<file path="src/rtl/mult_accumulator.sv">
// Accumulates a stream of unsigned 32-bit products into a saturating
// ACC_W-bit sum and hands the total off with a valid/ready handshake.
module mult_accumulator #(
    parameter int ACC_W = 40,
    parameter int CNT_W = 8
) (
    input  logic             clk,
    input  logic             rst_n,
    input  logic             clear,
    input  logic             start,
    input  logic [CNT_W-1:0] len,
    input  logic [31:0]      product,
    input  logic             prod_valid,
    output logic             prod_ready,
    output logic [ACC_W-1:0] result,
    output logic             res_valid,
    input  logic             res_ready,
    output logic             overflow,
    output logic             busy
);

    typedef enum logic [1:0] {
        IDLE,
        ACCUM,
        DONE
    } state_t;

    state_t             state_q, state_d;
    logic [ACC_W-1:0]   acc_q, acc_d;
    logic [CNT_W-1:0]   cnt_q, cnt_d;
    logic [CNT_W-1:0]   len_q, len_d;
    logic               ovf_q, ovf_d;

    logic               xfer;
    logic [ACC_W:0]     sum;
    logic [CNT_W-1:0]   cnt_inc;

    assign xfer    = (state_q == ACCUM) && prod_valid;
    assign sum     = {1'b0, acc_q} + {{(ACC_W + 1 - 32){1'b0}}, product};
    assign cnt_inc = cnt_q + CNT_W'(1);

    always_comb begin
        state_d = state_q;
        acc_d   = acc_q;
        cnt_d   = cnt_q;
        len_d   = len_q;
        ovf_d   = ovf_q;
        if (clear) begin
            state_d = IDLE;
            acc_d   = '0;
            cnt_d   = '0;
            ovf_d   = 1'b0;
        end else begin
            unique case (state_q)
                IDLE: begin
                    if (start) begin
                        acc_d   = '0;
                        cnt_d   = '0;
                        ovf_d   = 1'b0;
                        len_d   = len;
                        state_d = (len == '0) ? DONE : ACCUM;
                    end
                end
                ACCUM: begin
                    if (xfer) begin
                        cnt_d = cnt_inc;
                        // Carry out of the top bit means the sum no longer fits
                        if (sum[ACC_W]) begin
                            acc_d = '1;
                            ovf_d = 1'b1;
                        end else begin
                            acc_d = sum[ACC_W-1:0];
                        end
                        if (cnt_inc == len_q) begin
                            state_d = DONE;
                        end
                    end
                end
                DONE: begin
                    if (res_ready) begin
                        state_d = IDLE;
                    end
                end
                default: state_d = IDLE;
            endcase
        end
    end

    always_ff @(posedge clk or negedge rst_n) begin
        if (!rst_n) begin
            state_q <= IDLE;
            acc_q   <= '0;
            cnt_q   <= '0;
            len_q   <= '0;
            ovf_q   <= 1'b0;
        end else begin
            state_q <= state_d;
            acc_q   <= acc_d;
            cnt_q   <= cnt_d;
            len_q   <= len_d;
            ovf_q   <= ovf_d;
        end
    end

    assign prod_ready = (state_q == ACCUM);
    assign res_valid  = (state_q == DONE);
    assign busy       = (state_q != IDLE);
    assign result     = acc_q;
    assign overflow   = ovf_q;

endmodule

</file>
<file path="config.mk">
export PLATFORM = ihp-sg13g2
export DESIGN_NAME = mult_accumulator
export DESIGN_NICKNAME = d
export VERILOG_FILES = /design/src/rtl/mult_accumulator.sv
export SDC_FILE = /design/constraint.sdc
export NUM_CORES = 1
export LEC_CHECK = 0
export ABC_AREA = 0
export BUFFER_PORTS_ARGS = -buffer_cell sg13g2_buf_2
export CORE_MARGIN = 22
export CORE_UTILIZATION = 40
export DETAILED_ROUTE_END_ITERATION = 7
export SLEW_MARGIN = 20
export SYNTH_ARGS = -nofsm -noshare
export SYNTH_HDL_FRONTEND = slang
export SYNTH_SLANG_ARGS = --single-unit
</file>
<file path="constraint.sdc">
create_clock -name clk -period 2.35 [get_ports clk]
set_input_delay 0.235 -clock clk [delete_from_list [all_inputs] [get_ports clk]]
set_output_delay 0.235 -clock clk [all_outputs]
set_load 0.01 [all_outputs]
</file>
<file path="ihp-sg13g2_excerpts/config.mk">
# From ihp-sg13g2/config.mk (excerpt)
# The design's config.mk overrides what is set with ?=.
export DONT_USE_CELLS += \
sg13g2_lgcp_1 \
sg13g2_sighold \
sg13g2_slgcp_1 \
sg13g2_dfrbp_2
export MIN_ROUTING_LAYER    ?= Metal2
export MAX_ROUTING_LAYER    ?= Metal5
</file>
<file path="ihp-sg13g2_excerpts/tech.lef">
# From ihp-sg13g2/lef/sg13g2_tech.lef (excerpt)
LAYER Metal1
  TYPE ROUTING ;
  DIRECTION HORIZONTAL ;
  PITCH 0.42 ;
  WIDTH 0.16 ;
END Metal1
LAYER Metal2
  TYPE ROUTING ;
  DIRECTION VERTICAL ;
  PITCH 0.48 ;
  WIDTH 0.20 ;
END Metal2
LAYER Metal3
  TYPE ROUTING ;
  DIRECTION HORIZONTAL ;
  PITCH 0.42 ;
  WIDTH 0.20 ;
END Metal3
LAYER Metal4
  TYPE ROUTING ;
  DIRECTION VERTICAL ;
  PITCH 0.48 ;
  WIDTH 0.20 ;
END Metal4
LAYER Metal5
  TYPE ROUTING ;
  DIRECTION HORIZONTAL ;
  PITCH 0.42 ;
  WIDTH 0.20 ;
END Metal5
# From ihp-sg13g2/lef/sg13g2_stdcell.lef (excerpt)
SITE CoreSite
  CLASS CORE ;
  SIZE 0.48 BY 3.78 ;
END CoreSite
</file>
<file path="ihp-sg13g2_excerpts/setRC.tcl">
# From ihp-sg13g2/setRC.tcl (excerpt)
# Resistance in kohm and capacitance in pF, per um of wire. Final timing uses extracted values instead.
set_layer_rc -layer Metal2 -resistance 2.53519E-03 -capacitance 1.69121E-04
set_layer_rc -layer Metal3 -resistance 1.54329E-03 -capacitance 1.82832E-04
set_layer_rc -layer Metal4 -resistance 6.31424E-04 -capacitance 1.66454E-04
set_layer_rc -layer Metal5 -resistance 6.84051E-04 -capacitance 8.57431E-05
set_wire_rc -signal -resistance 2.07259E-03 -capacitance 1.73072E-04
set_wire_rc -clock -resistance 2.48603E-03 -capacitance 1.44812E-04
</file>
<file path="ihp-sg13g2_excerpts/cells.lib">
/* Parts of the Liberty data used for synthesis and timing (excerpt, values as in the source). It
   holds, for a selection of cell families, the type with the most instances after synthesis (run
   1). It also covers part of the worst setup path after synthesis (run 1). Some of that path's arcs
   have their delay table, with only the index points near the path's slews and loads. Of an arc's
   conditions, only those that set its delay on the path are kept. Further tables are examples, with
   their first few index points only. Everything else is left out. */
/* ihp-sg13g2/lib/sg13g2_stdcell_typ_1p20V_25C.lib */
library (sg13g2_stdcell_typ_1p20V_25C) {
  delay_model : table_lookup;
  capacitive_load_unit (1,pf);
  leakage_power_unit : "1pW";
  time_unit : "1ns";
  voltage_unit : "1V";
  nom_temperature : 25;
  nom_voltage : 1.2;
  operating_conditions (sg13g2_stdcell_typ_1p20V_25C) {
    process : 1;
    temperature : 25;
    voltage : 1.2;
  }
  power_lut_template (POWER_7x7ds1) {
    variable_1 : input_transition_time;
    variable_2 : total_output_net_capacitance;
  }
  lu_table_template (TIMING_DELAY_7x7ds1) {
    variable_1 : input_net_transition;
    variable_2 : total_output_net_capacitance;
  }
  power_lut_template (passive_POWER_7x1ds1) {
    variable_1 : input_transition_time;
  }
  cell (sg13g2_a21oi_1) {
    area : 9.072;
    cell_leakage_power : 114.477;
    pin (Y) {
      direction : "output";
      function : "!((A1*A2)+B1)";
      timing () {
        related_pin : "B1";
        timing_sense : negative_unate;
        timing_type : combinational;
        when : "(A1 * !A2)";
        cell_rise (TIMING_DELAY_7x7ds1) {
          index_1 ("0.0186, 0.0966, 0.174");
          index_2 ("0.001, 0.0234, 0.039");
          values ( \
            "0.0442518, 0.177882, 0.26846", \
            "0.0714742, 0.213119, 0.303945", \
            "0.0880628, 0.246723, 0.338496" \
          );
        }
      }
    }
    pin (A1) {
      direction : "input";
      capacitance : 0.00301392;
      rise_capacitance : 0.00298592;
      fall_capacitance : 0.00304192;
    }
    pin (A2) {
      direction : "input";
      capacitance : 0.00304949;
      rise_capacitance : 0.00309582;
      fall_capacitance : 0.00300316;
    }
    pin (B1) {
      direction : "input";
      capacitance : 0.00287829;
      rise_capacitance : 0.0029488;
      fall_capacitance : 0.00280779;
    }
  }
  cell (sg13g2_buf_8) {
    area : 23.5872;
    pin (X) {
      direction : "output";
      function : "A";
      timing () {
        related_pin : "A";
        timing_sense : positive_unate;
        timing_type : combinational;
        cell_rise (TIMING_DELAY_7x7ds1) {
          index_1 ("0.0186, 0.0966, 0.174");
          index_2 ("0.001, 0.1872");
          values ( \
            "0.0558704, 0.128711", \
            "0.0936785, 0.167695", \
            "0.118276, 0.194256" \
          );
        }
      }
    }
    pin (A) {
      direction : "input";
      capacitance : 0.00856578;
      rise_capacitance : 0.00870885;
      fall_capacitance : 0.00842272;
    }
  }
  cell (sg13g2_dfrbpq_1) {
    area : 48.9888;
    cell_leakage_power : 510.516;
    pin (Q) {
      direction : "output";
      function : "IQ";
      timing () {
        related_pin : "CLK";
        timing_sense : non_unate;
        timing_type : rising_edge;
        cell_rise (TIMING_DELAY_7x7ds1) {
          index_1 ("0.0186, 0.0966");
          index_2 ("0.0234, 0.039, 0.0648");
          values ( \
            "0.221556, 0.264872, 0.336742", \
            "0.259702, 0.303134, 0.374646" \
          );
        }
      }
    }
    pin (CLK) {
      direction : "input";
      capacitance : 0.00276968;
      rise_capacitance : 0.00296935;
      fall_capacitance : 0.00253673;
      internal_power () {
        rise_power (passive_POWER_7x1ds1) {
          index_1 ("0.0186, 0.0966");
          values ( \
            "0.0110468, 0.0106605" \
          );
        }
      }
    }
    pin (D) {
      direction : "input";
      capacitance : 0.00141962;
      rise_capacitance : 0.00140953;
      fall_capacitance : 0.00142972;
    }
    pin (RESET_B) {
      direction : "input";
      capacitance : 0.00508666;
      rise_capacitance : 0.00509659;
      fall_capacitance : 0.00507838;
    }
    ff (IQ,IQN) {
      clear : "RESET_B'";
      clocked_on : "CLK";
      next_state : "D";
    }
  }
  cell (sg13g2_nand2_1) {
    area : 7.2576;
    cell_leakage_power : 81.2456;
    pin (Y) {
      direction : "output";
      function : "!(A*B)";
    }
    pin (A) {
      direction : "input";
      capacitance : 0.00288593;
      rise_capacitance : 0.00292764;
      fall_capacitance : 0.00284422;
    }
    pin (B) {
      direction : "input";
      capacitance : 0.00297812;
      rise_capacitance : 0.00309603;
      fall_capacitance : 0.0028602;
    }
  }
  cell (sg13g2_nand2_2) {
    area : 10.8864;
    pin (Y) {
      direction : "output";
      function : "!(A*B)";
      timing () {
        related_pin : "A";
        timing_sense : negative_unate;
        timing_type : combinational;
        cell_fall (TIMING_DELAY_7x7ds1) {
          index_1 ("0.0966, 0.174, 0.3294");
          index_2 ("0.001, 0.0468");
          values ( \
            "0.0486642, 0.169885", \
            "0.0604594, 0.205843", \
            "0.0763355, 0.262417" \
          );
        }
      }
    }
    pin (A) {
      direction : "input";
      capacitance : 0.00559162;
      rise_capacitance : 0.00568422;
      fall_capacitance : 0.00549903;
    }
    pin (B) {
      direction : "input";
      capacitance : 0.00571313;
      rise_capacitance : 0.00595231;
      fall_capacitance : 0.00547395;
    }
  }
  cell (sg13g2_nor2_1) {
    area : 7.2576;
    cell_leakage_power : 82.9235;
    pin (Y) {
      direction : "output";
      function : "!(A+B)";
    }
    pin (A) {
      direction : "input";
      capacitance : 0.00304068;
      rise_capacitance : 0.00301218;
      fall_capacitance : 0.00306918;
    }
    pin (B) {
      direction : "input";
      capacitance : 0.00291906;
      rise_capacitance : 0.00299277;
      fall_capacitance : 0.00284534;
    }
  }
  cell (sg13g2_nor4_2) {
    area : 21.7728;
    pin (Y) {
      direction : "output";
      function : "!(A+B+C+D)";
      timing () {
        related_pin : "C";
        timing_sense : negative_unate;
        timing_type : combinational;
        cell_rise (TIMING_DELAY_7x7ds1) {
          index_1 ("0.0186, 0.0966");
          index_2 ("0.001, 0.0468, 0.078");
          values ( \
            "0.0914896, 0.366506, 0.550948", \
            "0.115165, 0.392629, 0.577629" \
          );
        }
      }
    }
    pin (A) {
      direction : "input";
      capacitance : 0.00575888;
      rise_capacitance : 0.00569235;
      fall_capacitance : 0.0058254;
    }
    pin (B) {
      direction : "input";
      capacitance : 0.00571716;
      rise_capacitance : 0.00569981;
      fall_capacitance : 0.0057345;
    }
    pin (C) {
      direction : "input";
      capacitance : 0.00567206;
      rise_capacitance : 0.00570015;
      fall_capacitance : 0.00564397;
    }
    pin (D) {
      direction : "input";
      capacitance : 0.00553397;
      rise_capacitance : 0.00571868;
      fall_capacitance : 0.00534926;
    }
  }
  cell (sg13g2_o21ai_1) {
    area : 9.072;
    cell_leakage_power : 126.64;
    pin (Y) {
      direction : "output";
      function : "!((A1+A2)*B1)";
      timing () {
        related_pin : "A1";
        timing_sense : negative_unate;
        timing_type : combinational;
        cell_fall (TIMING_DELAY_7x7ds1) {
          index_1 ("0.0966, 0.174, 0.3294");
          index_2 ("0.001, 0.0234, 0.039");
          values ( \
            "0.0732122, 0.176555, 0.241735", \
            "0.089886, 0.206298, 0.274053", \
            "0.11147, 0.254549, 0.329951" \
          );
        }
      }
      internal_power () {
        related_pin : "B1";
        rise_power (POWER_7x7ds1) {
          index_1 ("0.0186, 0.0966");
          index_2 ("0.001, 0.0234, 0.039");
          values ( \
            "0.00172614, 0.00224959, 0.00224182", \
            "0.00156982, 0.00200902, 0.00204874" \
          );
        }
      }
    }
    pin (A1) {
      direction : "input";
      capacitance : 0.00337155;
      rise_capacitance : 0.00346418;
      fall_capacitance : 0.00327892;
    }
    pin (A2) {
      direction : "input";
      capacitance : 0.0033406;
      rise_capacitance : 0.00352754;
      fall_capacitance : 0.00315366;
    }
    pin (B1) {
      direction : "input";
      capacitance : 0.00320963;
      rise_capacitance : 0.00329962;
      fall_capacitance : 0.00311964;
    }
  }
}
</file>
* Word level (Yosys, flattened, before mapping)
Index checks and enable logic that the tools add are counted.
** Storage, ports and cells
- Register bits after elaboration :: 59
- Bits in latches :: 0
- RAM bits :: 0
- ROM bits :: 0
- Word-level logic and storage cells :: 46
- Memories kept :: 0
** Cells by class
- $add $sub $neg :: 2
- Multipliers :: 0
- Divide/modulo/power cells :: 0
- Magnitude comparators :: 0
- Equality and inequality tests :: 8
- Shift operators :: 0
- Mux-type cells :: 21
- Bitwise operators :: 1
- Reductions and logical operators :: 9
** Operators by type and width (count)
- $mux W40 :: 4
- $pmux W40 S2 :: 1
- $add A40 B32 Y41 :: 1
- $mux W8 :: 3
- $pmux W8 S2 :: 1
- $mux W2 :: 6
- $ne A3 B2 Y1 const B :: 4
- $add A8 B1 Y8 const B :: 1
- $eq A8 B8 Y1 :: 1
- $logic_not A8 Y1 :: 1
- $reduce_and A4 Y1 :: 2
- $pmux W2 S3 :: 1
- $reduce_and A3 Y1 :: 2
- $mux W1 :: 4
- $ne A3 B3 Y1 const B :: 1
- $reduce_bool A3 Y1 :: 1
- $eq A2 B1 Y1 const B :: 1
- $eq A2 B2 Y1 const B :: 1
- $logic_not A2 Y1 :: 1
- $pmux W1 S2 :: 1
- $reduce_bool A2 Y1 :: 1
- $logic_and A1 B1 Y1 :: 1
- $not A1 Y1 :: 1

* Logic depth before layout (Yosys ltp)
Gate-level depths: netlist (run 1).
- Depth in word-level cells :: 6
- Depth in mapped cells :: 15
- Gate-level depth less buffers :: 11

* Worst setup path before layout (run 1)
Ideal clock, no wire load.
- Path type :: reg-to-reg
- Start point :: register acc_q[0] (netlist: result[0])
- End point :: register ovf_q (netlist: overflow)
- Library setup time :: 123 ps
- Arrival time :: 1765 ps
- Slack :: 462 ps
- Stages on the path, launching flop included :: 15
- Path buffers :: 3
- Cells stage by stage :: dfrbpq_1 a21o_2 a221oi_1 nor4_2 o21ai_1 a221oi_1 nand2_2 a22oi_1 o21ai_1 buf_4 nor4_2 buf_8 buf_16 a21oi_2 a21oi_1
** Between the ends
- Word-level cells in the longest chain between the ends :: 3
** RTL lines
- start, declared :: RTL line 29 : logic [ACC_W-1:0] acc_q, acc_d;
- start signal, assigned :: RTL line 92 : acc_q <= '0;
- start signal, assigned :: RTL line 98 : acc_q <= acc_d;
- $add A40 B32 Y41 :: RTL line 39 : assign sum = {1'b0, acc_q} + {{(ACC_W + 1 - 32){1'b0}}, product};
- $ne A3 B2 Y1 (no source line)
- $reduce_and A4 Y1 (no source line)
- end signal, assigned :: RTL line 101 : ovf_q <= ovf_d;
- end, declared :: RTL line 32 : logic ovf_q, ovf_d;
No other way between the ends.
A chain may end at the register's enable or synchronous reset.

* Final worst setup path (run 1)
- Start point :: register acc_q[0] (netlist: result[0])
- End point :: register acc_q[14] (netlist: result[14])
** Between the ends
- Word-level cells in the longest chain between the ends :: 5
** RTL lines
- $add A40 B32 Y41 :: RTL line 39
- $mux W40 :: RTL line 68 : if (sum[ACC_W]) begin
- $mux W40 :: RTL line 65 : if (xfer) begin
- $pmux W40 S2 :: RTL line 54 : unique case (state_q)
- $mux W40 :: RTL line 48 : if (clear) begin
No other way between the ends. The select of a mux whose other input is x is not followed.

* Use of the excerpt's cells after synthesis (run 1)
** Cells by type
- o21ai_1 :: count 89, area 807.4 µm²
- nor2_1 :: count 69, area 500.8 µm²
- a21oi_1 :: count 67, area 607.8 µm²
- dfrbpq_1 :: count 59, area 2890.3 µm²
- nand2_1 :: count 56, area 406.4 µm²
- nor4_2 :: count 4, area 87.1 µm²
- nand2_2 :: count 2, area 21.8 µm²
- buf_8 :: count 1, area 23.6 µm²
- other types (26) :: count 377, area 3989.3 µm²
- all cells :: count 724, area 9334.6 µm²

* Cell delays on the worst setup path before layout (run 1)
Ideal clock, no wire load.
** Start of the path
- Path type :: reg-to-reg
- Launch clock arrival :: 0.0000 ns
** Arc by arc
- dfrbpq_1 :: arc CLK -> Q, edge in and out rise -> rise, input slew 0.0000 ns, output load 0.0279 pF, arc delay 0.2249 ns, output arrival 0.2249 ns
- a21o_2 :: arc A2 -> X, edge in and out rise -> rise, input slew 0.1211 ns, output load 0.0093 pF, arc delay 0.1464 ns, output arrival 0.3713 ns
- a221oi_1 :: arc B2 -> Y, edge in and out rise -> fall, input slew 0.0387 ns, output load 0.0118 pF, arc delay 0.1043 ns, output arrival 0.4756 ns
- nor4_2 :: arc B -> Y, edge in and out fall -> rise, input slew 0.1157 ns, output load 0.0065 pF, arc delay 0.1690 ns, output arrival 0.6446 ns
- o21ai_1 :: arc A1 -> Y, edge in and out rise -> fall, input slew 0.1208 ns, output load 0.0059 pF, arc delay 0.1019 ns, output arrival 0.7465 ns
- a221oi_1 :: arc A1 -> Y, edge in and out fall -> rise, input slew 0.0644 ns, output load 0.0108 pF, arc delay 0.2116 ns, output arrival 0.9582 ns
- nand2_2 :: arc A -> Y, edge in and out rise -> fall, input slew 0.2033 ns, output load 0.0057 pF, arc delay 0.0790 ns, output arrival 1.0372 ns
- a22oi_1 :: arc A1 -> Y, edge in and out fall -> rise, input slew 0.0590 ns, output load 0.0065 pF, arc delay 0.1014 ns, output arrival 1.1386 ns
- o21ai_1 :: arc A1 -> Y, edge in and out rise -> fall, input slew 0.0991 ns, output load 0.0036 pF, arc delay 0.0855 ns, output arrival 1.2241 ns
- buf_4 :: arc A -> X, edge in and out fall -> fall, input slew 0.0490 ns, output load 0.0229 pF, arc delay 0.0923 ns, output arrival 1.3164 ns
- nor4_2 :: arc C -> Y, edge in and out fall -> rise, input slew 0.0332 ns, output load 0.0087 pF, arc delay 0.1423 ns, output arrival 1.4587 ns
- buf_8 :: arc A -> X, edge in and out rise -> rise, input slew 0.1524 ns, output load 0.0439 pF, arc delay 0.1288 ns, output arrival 1.5875 ns
- buf_16 :: arc A -> X, edge in and out rise -> rise, input slew 0.0407 ns, output load 0.0466 pF, arc delay 0.0757 ns, output arrival 1.6632 ns
- a21oi_2 :: arc A2 -> Y, edge in and out rise -> fall, input slew 0.0265 ns, output load 0.0028 pF, arc delay 0.0474 ns, output arrival 1.7106 ns
- a21oi_1 :: arc B1 -> Y, edge in and out fall -> rise, input slew 0.0396 ns, output load 0.0014 pF, arc delay 0.0540 ns, output arrival 1.7647 ns
** At the end point
- Arrival time :: 1.7647 ns
- Data required time :: 2.2269 ns
- Slack :: 0.4622 ns

==> results of run 1 <==
==> worst max-delay path by stage <==
stage	cells past startpoint	from	end	slack, ns
floorplan	14	result[0]	overflow	0.46
global placement	14	product[0]	result[37]	0.15
detailed placement	14	product[0]	result[37]	0.10
CTS	13	result[0]	result[37]	0.15
global route	14	result[0]	result[5]	-0.02
finish	14	result[0]	result[14]	0.19
==> cell type report <==
type	count	area, um2	area share (%)
multi-input cells	564	5650	52.5
flip-flops and latches	59	2890	26.8
repair buffers	147	1250	11.6
clock buffers	17	749	6.95
inverters	38	207	1.92
clock inverters	5	27.2	0.253
==> layout by cell type, fill, tap and decap left out, drive strengths merged <==
cell / n
or4: 4
o21ai: 89
xnor2: 32
mux2: 11
nor3: 23
buf: 164
nand3b: 6
nor2b: 19
nand2: 58
or2: 18
and4: 4
inv: 43
nand4: 12
nand2b: 3
nor2: 69
and2: 21
nand3: 33
a22oi: 14
dfrbpq: 59
a21oi: 72
or3: 4
nor4: 15
xor2: 15
and3: 2
a221oi: 9
a21o: 31
==> routing by layer <==
layer   share of wire (%)  wire [um]  track usage (%)  vias to the layer above
Metal1                  -          -                -                     2748
Metal2                 51      10400             17.8                     2377
Metal3                 45       9230             11.2                       93
Metal4                4.0        820            0.127                        0
Metal5                  0          0                0                        -
==> metrics by stage <==
| stage | TNS (ns) | utilization (%) | instance area, um2 |
|---|---|---|---|
| floorplan | 0 | - | 9340 |
| global placement | 0 | 43.2 | 9970 |
| detailed placement | 0 | 43.2 | 9970 |
| CTS | 0 | 46.6 | 10700 |
| global route | -0.0632 | 46.7 | 10800 |
| finish | 0 | 46.7 | 10800 |
==> state kept, by name, summed over array words and instances, names as in the netlist <==
name and flops:
result 40, cnt_q 8, len_q 8, state_q 2, overflow 1
==> cell families (layout without fill, tap and decap cells) <==
| kind of cell | after synthesis | after routing | synth area share [%] |
|---|---|---|---|
| and+or+nand+nor | 291 | 291 | 27.8 |
| xor gates and xnor gates | 47 | 47 | 7.31 |
| buffers and inverters | 101 | 207 | 8.57 |
| AOI/OAI and AO/OA | 215 | 215 | 23.2 |
| DFF | 59 | 59 | 31.0 |
| muxes | 11 | 11 | 2.14 |
==> power by group <==
| part | total [mW] | internal, mW | switching, mW |
|---|---|---|---|
| Clock | 1.42 | 1.02 | 0.393 |
| Combinational | 0.658 | 0.296 | 0.362 |
| Sequential | 1.60 | 1.51 | 0.0848 |
==> timing repair <==
action,in CTS,in global routing
setup buffers,0,2
endpoints found under the setup margin,0,12
gates resized for setup,0,1
==> results.toml, run 1 <==
[worst_setup_path]
slowest_stage = "dfrbpq_1"
r2r_end = "result[14]"
end_kind = "flip-flop"
cp-start-kind = "flip-flop"
r2r_cells = 14
critPathBufInv = 3
cp.arrival_ns = 2.34
crit_required_ns = 2.53
reg2reg_setup_slack_ns = 0.19
crit_path_frequent_cell = "o21ai_1"
crit_family = "compound AO/OA/AOI/OAI gates"
cpPeakStageDelay_ns = 0.24
crit_fanout = 7
r2r-start = "result[0]"
path_class = "reg -> reg"
cp_cell_sequence = "a21o_2, a221oi_1, buf_1, nor4_2, o21ai_1, a221oi_1, buf_2, nand2_2, a22oi_1, o21ai_1, or4_1, buf_1, o21ai_1, a21o_1"

[clock_tree]
cts_tree = "built"
clk_pin_slew_worst_paths_ns = 0.03
clockBufferDepth = 2
cts-buffers-inserted = 17
cts_max_level = 4
ctsHoldBuffers = 0
root_buffer = "buf_8"
insertion_delay_ns = 0.29
cts_num_sinks = 59

[worst_hold_path]
min_path_type = "in -> reg"
min_path_cells = 2
whs_endpoint = "state_q[1]"
hp-start = "clear"

[floorplanning]
taps = 0
chipHeight_um = 197
coreArea_um2 = 23100
start_util_pct = 40.4
fp.dieW_um = 197
rows = 40
io_pins = 90
die-area_um2 = 38700

[power]
peakVddDrop_v = 0.00551
powerDensity_nw_per_um2 = 340
p_leak_nw = 822
power.total_mw = 3.67

[timing]
maxSlewHeadroom_pct = 87.9
setup_viol = 0
fin_ws_ns = 0.191
hold_ws_ns = 0.108
drv_fanout = 1
final_hold_viol_count = 0
timing.final.crit_period_ns = 2.16
fin_crit_sh_pct = 91.9
fmax_mhz = 463
clock_skew_ns = 0.0110
final_max_slew_viol_count = 0
worst_slew_pin_slew_ns = 0.304

[placement]
dp.cells = 806
dp_worst_setup_slack_ns = 0.102
hpwl_mm = 16.7
port_buffers = 89
gp_congestion = 0.516

[detailed_routing]
drt_wl_total_mm = 20.5
drt_iter0_markers = 275
drt_first_pass_iters = 5
postRouteAntennaNets = 0
vias = 5218
vias_per_cell = 6.29
post_drt_wl_per_cell_um = 24.7
remaining_drc_errors = 0

[synthesis]
ys_seq_area_share_pct = 31.0
synth_flop_cell = "dfrbpq_1"
syn_inst = 724
yosys_warnings = 1
post-synth-top-count-cell = "o21ai_1"
ys_types = 34
synth-seq-cells = 59
syn_area_um2 = 9340
syn_nets = 770
syn_avg_cell_area_um2 = 12.9
synth_top_cell_by_area = "dfrbpq_1"
synthTopCellsByCount = "o21ai_1 (89), nor2_1 (69), a21oi_1 (67)"
synth_top_cell_area_share_pct = 31.0
synth.area.top_cells = "dfrbpq_1 (31%), o21ai_1 (8.6%), a21oi_1 (6.5%)"

[job]
drv_cap = 0

[global_routing]
grt_pass1_wl_mm = 32.4
grt_antenna_before_repair = 0
first_global_vias = 5120
grt_max_degree = 17
grt_usage_pct = 7.09
overflow = 0

[cells_and_area]
n_antenna_cell = 0
final_nets = 873
syn2layout_area_growth_pct = 15.4
fillCellCount = 1434
final_cell_count_no_fill = 830
drive_above_1_share_pct = 15.1

[outcome]
failed_checks = "max-fanout violations"
outcome = "finished, violations left"
No activity file was read; power rests on OpenSTA's default activity.
==> run 2: changes to the inputs <==
==> constraint.sdc (replaced) <==
create_clock -name clk -period 2.35 [get_ports clk]
set_input_delay 0.1175 -clock clk [delete_from_list [all_inputs] [get_ports clk]]
set_output_delay 0.1175 -clock clk [all_outputs]
set_load 0.01 [all_outputs]
==> run 2 against run 1 <==
Compared with the run above:
- combinational power decreased by 1%
- final cell count decreased by 0.60%
- power decreased by 0.75%
- critical endpoint is now result[17]
- critical path type unchanged
- the flow still finishes with violations (max-fanout violations)
==> results.toml, run 2 (synthesized netlist as in run 1, its figures left out) <==
[floorplanning]
taps = 0
coreArea_um2 = 23100
fp.dieW_um = 197
rows = 40
chipHeight_um = 197
io_pins = 90
die-area_um2 = 38700
start_util_pct = 40.4

[power]
powerDensity_nw_per_um2 = 339
power.total_mw = 3.64
peakVddDrop_v = 0.00724
p_leak_nw = 828

[clock_tree]
cts-buffers-inserted = 17
root_buffer = "buf_8"
cts_max_level = 4
clockBufferDepth = 2
insertion_delay_ns = 0.29
cts_tree = "built"
clk_pin_slew_worst_paths_ns = 0.03
cts_num_sinks = 59

[cells_and_area]
final_cell_count_no_fill = 825
syn2layout_area_growth_pct = 15.0
mostFrequentLayoutCells = "buf_2 (94), o21ai_1 (89), nor2_1 (69)"
largest_reg_flops = 40
drive_above_1_share_pct = 15.0
post-route-util_pct = 46.5
n_antenna_cell = 0
final_common_cell = "buf_2"
final_nets = 868

[detailed_routing]
postRouteAntennaNets = 0
drt_wl_total_mm = 20.5
drt_iter0_markers = 234
remaining_drc_errors = 0
vias_per_cell = 6.21
vias = 5124
drt_first_pass_iters = 4
post_drt_wl_per_cell_um = 24.9

[worst_hold_path]
whs_endpoint = "len_q[4]"
min_path_cells = 2
min_path_type = "in -> reg"
hp-start = "len[4]"

[timing]
fmax_mhz = 460
timing.final.crit_period_ns = 2.18
final_max_slew_viol_count = 0
tns_ns = 0
clock_skew_ns = 0.00373
setup_viol = 0
final_hold_viol_count = 0
maxSlewHeadroom_pct = 77.8
fin_crit_sh_pct = 92.6
drv_fanout = 1
worst_slew_pin_slew_ns = 0.556

[global_routing]
grt_usage_pct = 7.12
grt_antenna_before_repair = 0
metal3_usage_pct = 11.2
use_metal4_pct = 0
overflow = 0
grt-busiest-layer = "Metal2"
grt_pass1_wl_mm = 32.2
grt_max_degree = 17
first_global_vias = 5151
use_metal2_pct = 18.1

[worst_setup_path]
cp-start-kind = "flip-flop"
r2r_cells = 14
crit_fanout = 6
end_kind = "flip-flop"
r2r_end = "result[17]"
crit_required_ns = 2.53
reg2reg_setup_slack_ns = 0.17
cp.arrival_ns = 2.35
path_class = "reg -> reg"
r2r-start = "result[1]"

[placement]
port_buffers = 89
hpwl_mm = 16.7
dp.cells = 801
gp_congestion = 0.521

[outcome]
outcome = "finished, violations left"
failed_checks = "max-fanout violations"

[job]
drv_cap = 0
run 2: how the worst max path moves through the flow:
stage	start	endpoint	slack [ns]
final	result[1]	result[17]	0.17
after global routing	result[1]	result[14]	-0.009
after CTS	result[1]	result[27]	0.1
after detailed placement	result[1]	result[27]	0.12
after global placement	result[1]	result[37]	0.17
after floorplan	result[0]	overflow	0.46
run 2: area by class of cell:
cell class / instances / area (um2)
clock buffer: 17 / 749
timing repair buffer: 142 / 1210
multi-input combinational: 564 / 5650
fill: 1423 / 12300
sequential: 59 / 2890
inverter: 38 / 207
clock inverter: 5 / 27.2
run 2: per-layer routing:
layer   up-vias  wire length [um]
Metal1     2746                 -
Metal2     2299             11100
Metal3       79              8940
Metal4        0               446
Metal5        -                 0
run 2: what timing repair did:
item,in CTS,in global routing
setup endpoints to repair,0,30
hold endpoints to repair,1,0
resized for setup,0,3
setup buffers,0,1
hold buffers,1,0
run 2: worst max-delay path, stage by stage, from the launching register on:
cell	delay, ns
dfrbpq_1	0.20
buf_1	0.12
and3_1	0.15
a221oi_1	0.09
nor4_2	0.19
o21ai_1	0.15
a221oi_1	0.19
buf_2	0.12
nand2_2	0.06
a22oi_1	0.12
o21ai_1	0.13
or4_1	0.21
buf_1	0.15
o21ai_1	0.07
a21o_1	0.12
run 2: stage by stage:
step / cell area [um2] / worst slack, ns / hold WS (ns)
after floorplan: 9340 / 0.462 / 0.176
after global placement: 9920 / 0.173 / 0.273
after detailed placement: 9920 / 0.116 / 0.275
after CTS: 10700 / 0.0975 / 0.0128
after global routing: 10700 / -0.00938 / 0.00407
final: 10700 / 0.175 / 0.0260
run 2: report_power, final:
part           internal (mW)  switching, mW  total [mW]
Clock                   1.02          0.374        1.40
Combinational          0.290          0.361       0.651
Sequential              1.51         0.0820        1.59
==> run 3: changes to the inputs <==
Settings changed: BUFFER_PORTS_ARGS -buffer_cell sg13g2_buf_2 to -buffer_cell sg13g2_buf_1, HOLD_SLACK_MARGIN set to 0.15.
==> run 3 against run 2 <==
Compared with the run above:
- the run still ends with max-fanout violations unresolved
- clock power hardly changed
- critical path depth is 1 higher
- combinational power hardly changed
- sequential share of layout area is 0.24 points lower
- register-to-register slack better by 0.02 ns
- utilization is 0.42 points higher
- global-route usage is 0.098 points higher
- first-iteration DRC count is 9.0% higher
- count of clock-buffer cells in the layout stayed put
- setup slack better by 0.0061 ns
- largest cell class unchanged
==> results.toml, run 3 (synthesized netlist as in run 1, its figures left out) <==
[outcome]
failed_checks = "max-fanout violations"
outcome = "finished, violations left"

[floorplanning]
io_pins = 90
start_util_pct = 40.4
chipHeight_um = 197
fp.dieW_um = 197
taps = 0
coreArea_um2 = 23100
die-area_um2 = 38700
rows = 40

[cells_and_area]
seqCellArea_um2 = 2890
final_nets = 889
final_common_cell = "buf_1"
mostFrequentLayoutCells = "buf_1 (142), o21ai_1 (89), nor2_1 (69)"
multi_input_area_um2 = 5650
drive_above_1_share_pct = 4.73
fillCellCount = 1409
n_antenna_cell = 0
largest_reg_flops = 40
syn2layout_area_growth_pct = 16.0
final_cell_count_no_fill = 846

[job]
drv_cap = 0

[timing]
maxSlewHeadroom_pct = 83.0
worst_slew_pin_slew_ns = 0.427
timing.final.crit_period_ns = 2.17
fmax_mhz = 461
clock_skew_ns = 0.00422
fin_crit_sh_pct = 92.3
drv_fanout = 1
final_hold_viol_count = 0
setup_viol = 0
hold_ws_ns = 0.184
final_max_slew_viol_count = 0

[power]
peakVddDrop_v = 0.00759
powerDensity_nw_per_um2 = 337
power.total_mw = 3.66
p_leak_nw = 822

[detailed_routing]
drt_first_pass_iters = 4
drt_wl_total_mm = 20.9
vias = 5296
remaining_drc_errors = 0
postRouteAntennaNets = 0
post_drt_wl_per_cell_um = 24.7
drt_iter0_markers = 255
vias_per_cell = 6.26

[clock_tree]
clk_pin_slew_worst_paths_ns = 0.03
root_buffer = "buf_8"
cts_num_sinks = 59
clockBufferDepth = 2
insertion_delay_ns = 0.29
cts_tree = "built"
cts_max_level = 4
cts-buffers-inserted = 17

[placement]
hpwl_mm = 16.7
gp_congestion = 0.516
dp.cells = 807
port_buffers = 89

[global_routing]
grt_pass1_wl_mm = 32.6
grt_antenna_before_repair = 0
overflow = 0
grt_usage_pct = 7.22
first_global_vias = 5057
grt_max_degree = 17

[worst_setup_path]
cp-start-kind = "primary input"
end_kind = "flip-flop"
crit_fanout = 6
path_class = "in -> reg"
cp.arrival_ns = 2.34
crit_required_ns = 2.52

[worst_hold_path]
min_path_type = "in -> reg"
==> run 3: cell types whose count changed in the layout (fill, tap and decap cells not counted) <==
cell / delta
buf_2: -85
buf_1: +95
buf_4: +1
dlygate4sd3_1: +10
==> run 3: repair_timing <==
| item | 4_1_cts | 5_1_grt |
|---|---|---|
| endpoints found under the hold margin | 11 | 0 |
| endpoints found under the setup margin | 0 | 34 |
| hold buffers | 11 | 0 |
| resized for setup | 0 | 1 |
| setup buffers | 0 | 6 |
==> run 3: cell type report <==
type                            instances  share of cell area [%]
Clock buffer                           17                    6.92
Multi-Input combinational cell        564                    52.2
Timing Repair Buffer                  163                    12.1
Clock inverter                          5                   0.251
Sequential cell                        59                    26.7
Inverter                               38                    1.91
==> run 3: metrics by stage <==
step           worst slack (ns)  instance area, um2  setup TNS [ns]  util (%)
4_1_cts                  0.0938               10800               0      46.7
6_report                  0.181               10800               0      46.9
5_1_grt               -0.000251               10800       -0.000251      46.9
3_5_place_dp             0.0957                9820               0      42.5
3_3_place_gp              0.110                9820               0      42.5
2_1_floorplan             0.462                9340               0         -
==> run 3: power breakdown <==
group          switching (mW)  total (mW)  internal [mW]
Clock                   0.389        1.41           1.02
Combinational           0.367       0.653          0.286
Sequential             0.0801        1.59           1.51
==> run 3: final timing paths <==
path	startpoint	end	slack [ns]	depth (start not counted)
max in group asynchronous	rst_n	cnt_q[5]	1.58	3
min in group asynchronous	rst_n	result[22]	0.19	1
worst max-delay path	product[0]	result[14]	0.18	15
worst min register to register	cnt_q[3]	cnt_q[3]	0.29	2
worst min-delay path	product[5]	result[5]	0.18	4
worst max register to register	result[0]	result[14]	0.19	14
==> run 3: routing by layer <==
| metal | track usage (%) | wire [um] | share of wire (%) | up-vias |
|---|---|---|---|---|
| Metal1 | - | - | - | 2787 |
| Metal2 | 18.6 | 11200 | 54 | 2390 |
| Metal3 | 11.1 | 9050 | 43 | 117 |
| Metal4 | 0 | 636 | 3.0 | 2 |
| Metal5 | 0 | 2 | 0.0096 | - |
==> run 3: worst max-delay path, cell delays in order <==
cell and delay (ns):
dlygate4sd3_1 0.36, buf_1 0.12, a21o_2 0.16, a221oi_1 0.25, nor4_2 0.11, o21ai_1 0.17
a221oi_1 0.12, buf_2 0.11, nand2_2 0.04, a22oi_1 0.09, o21ai_1 0.19, or4_1 0.15
buf_1 0.16, o21ai_1 0.08, a21o_1 0.13
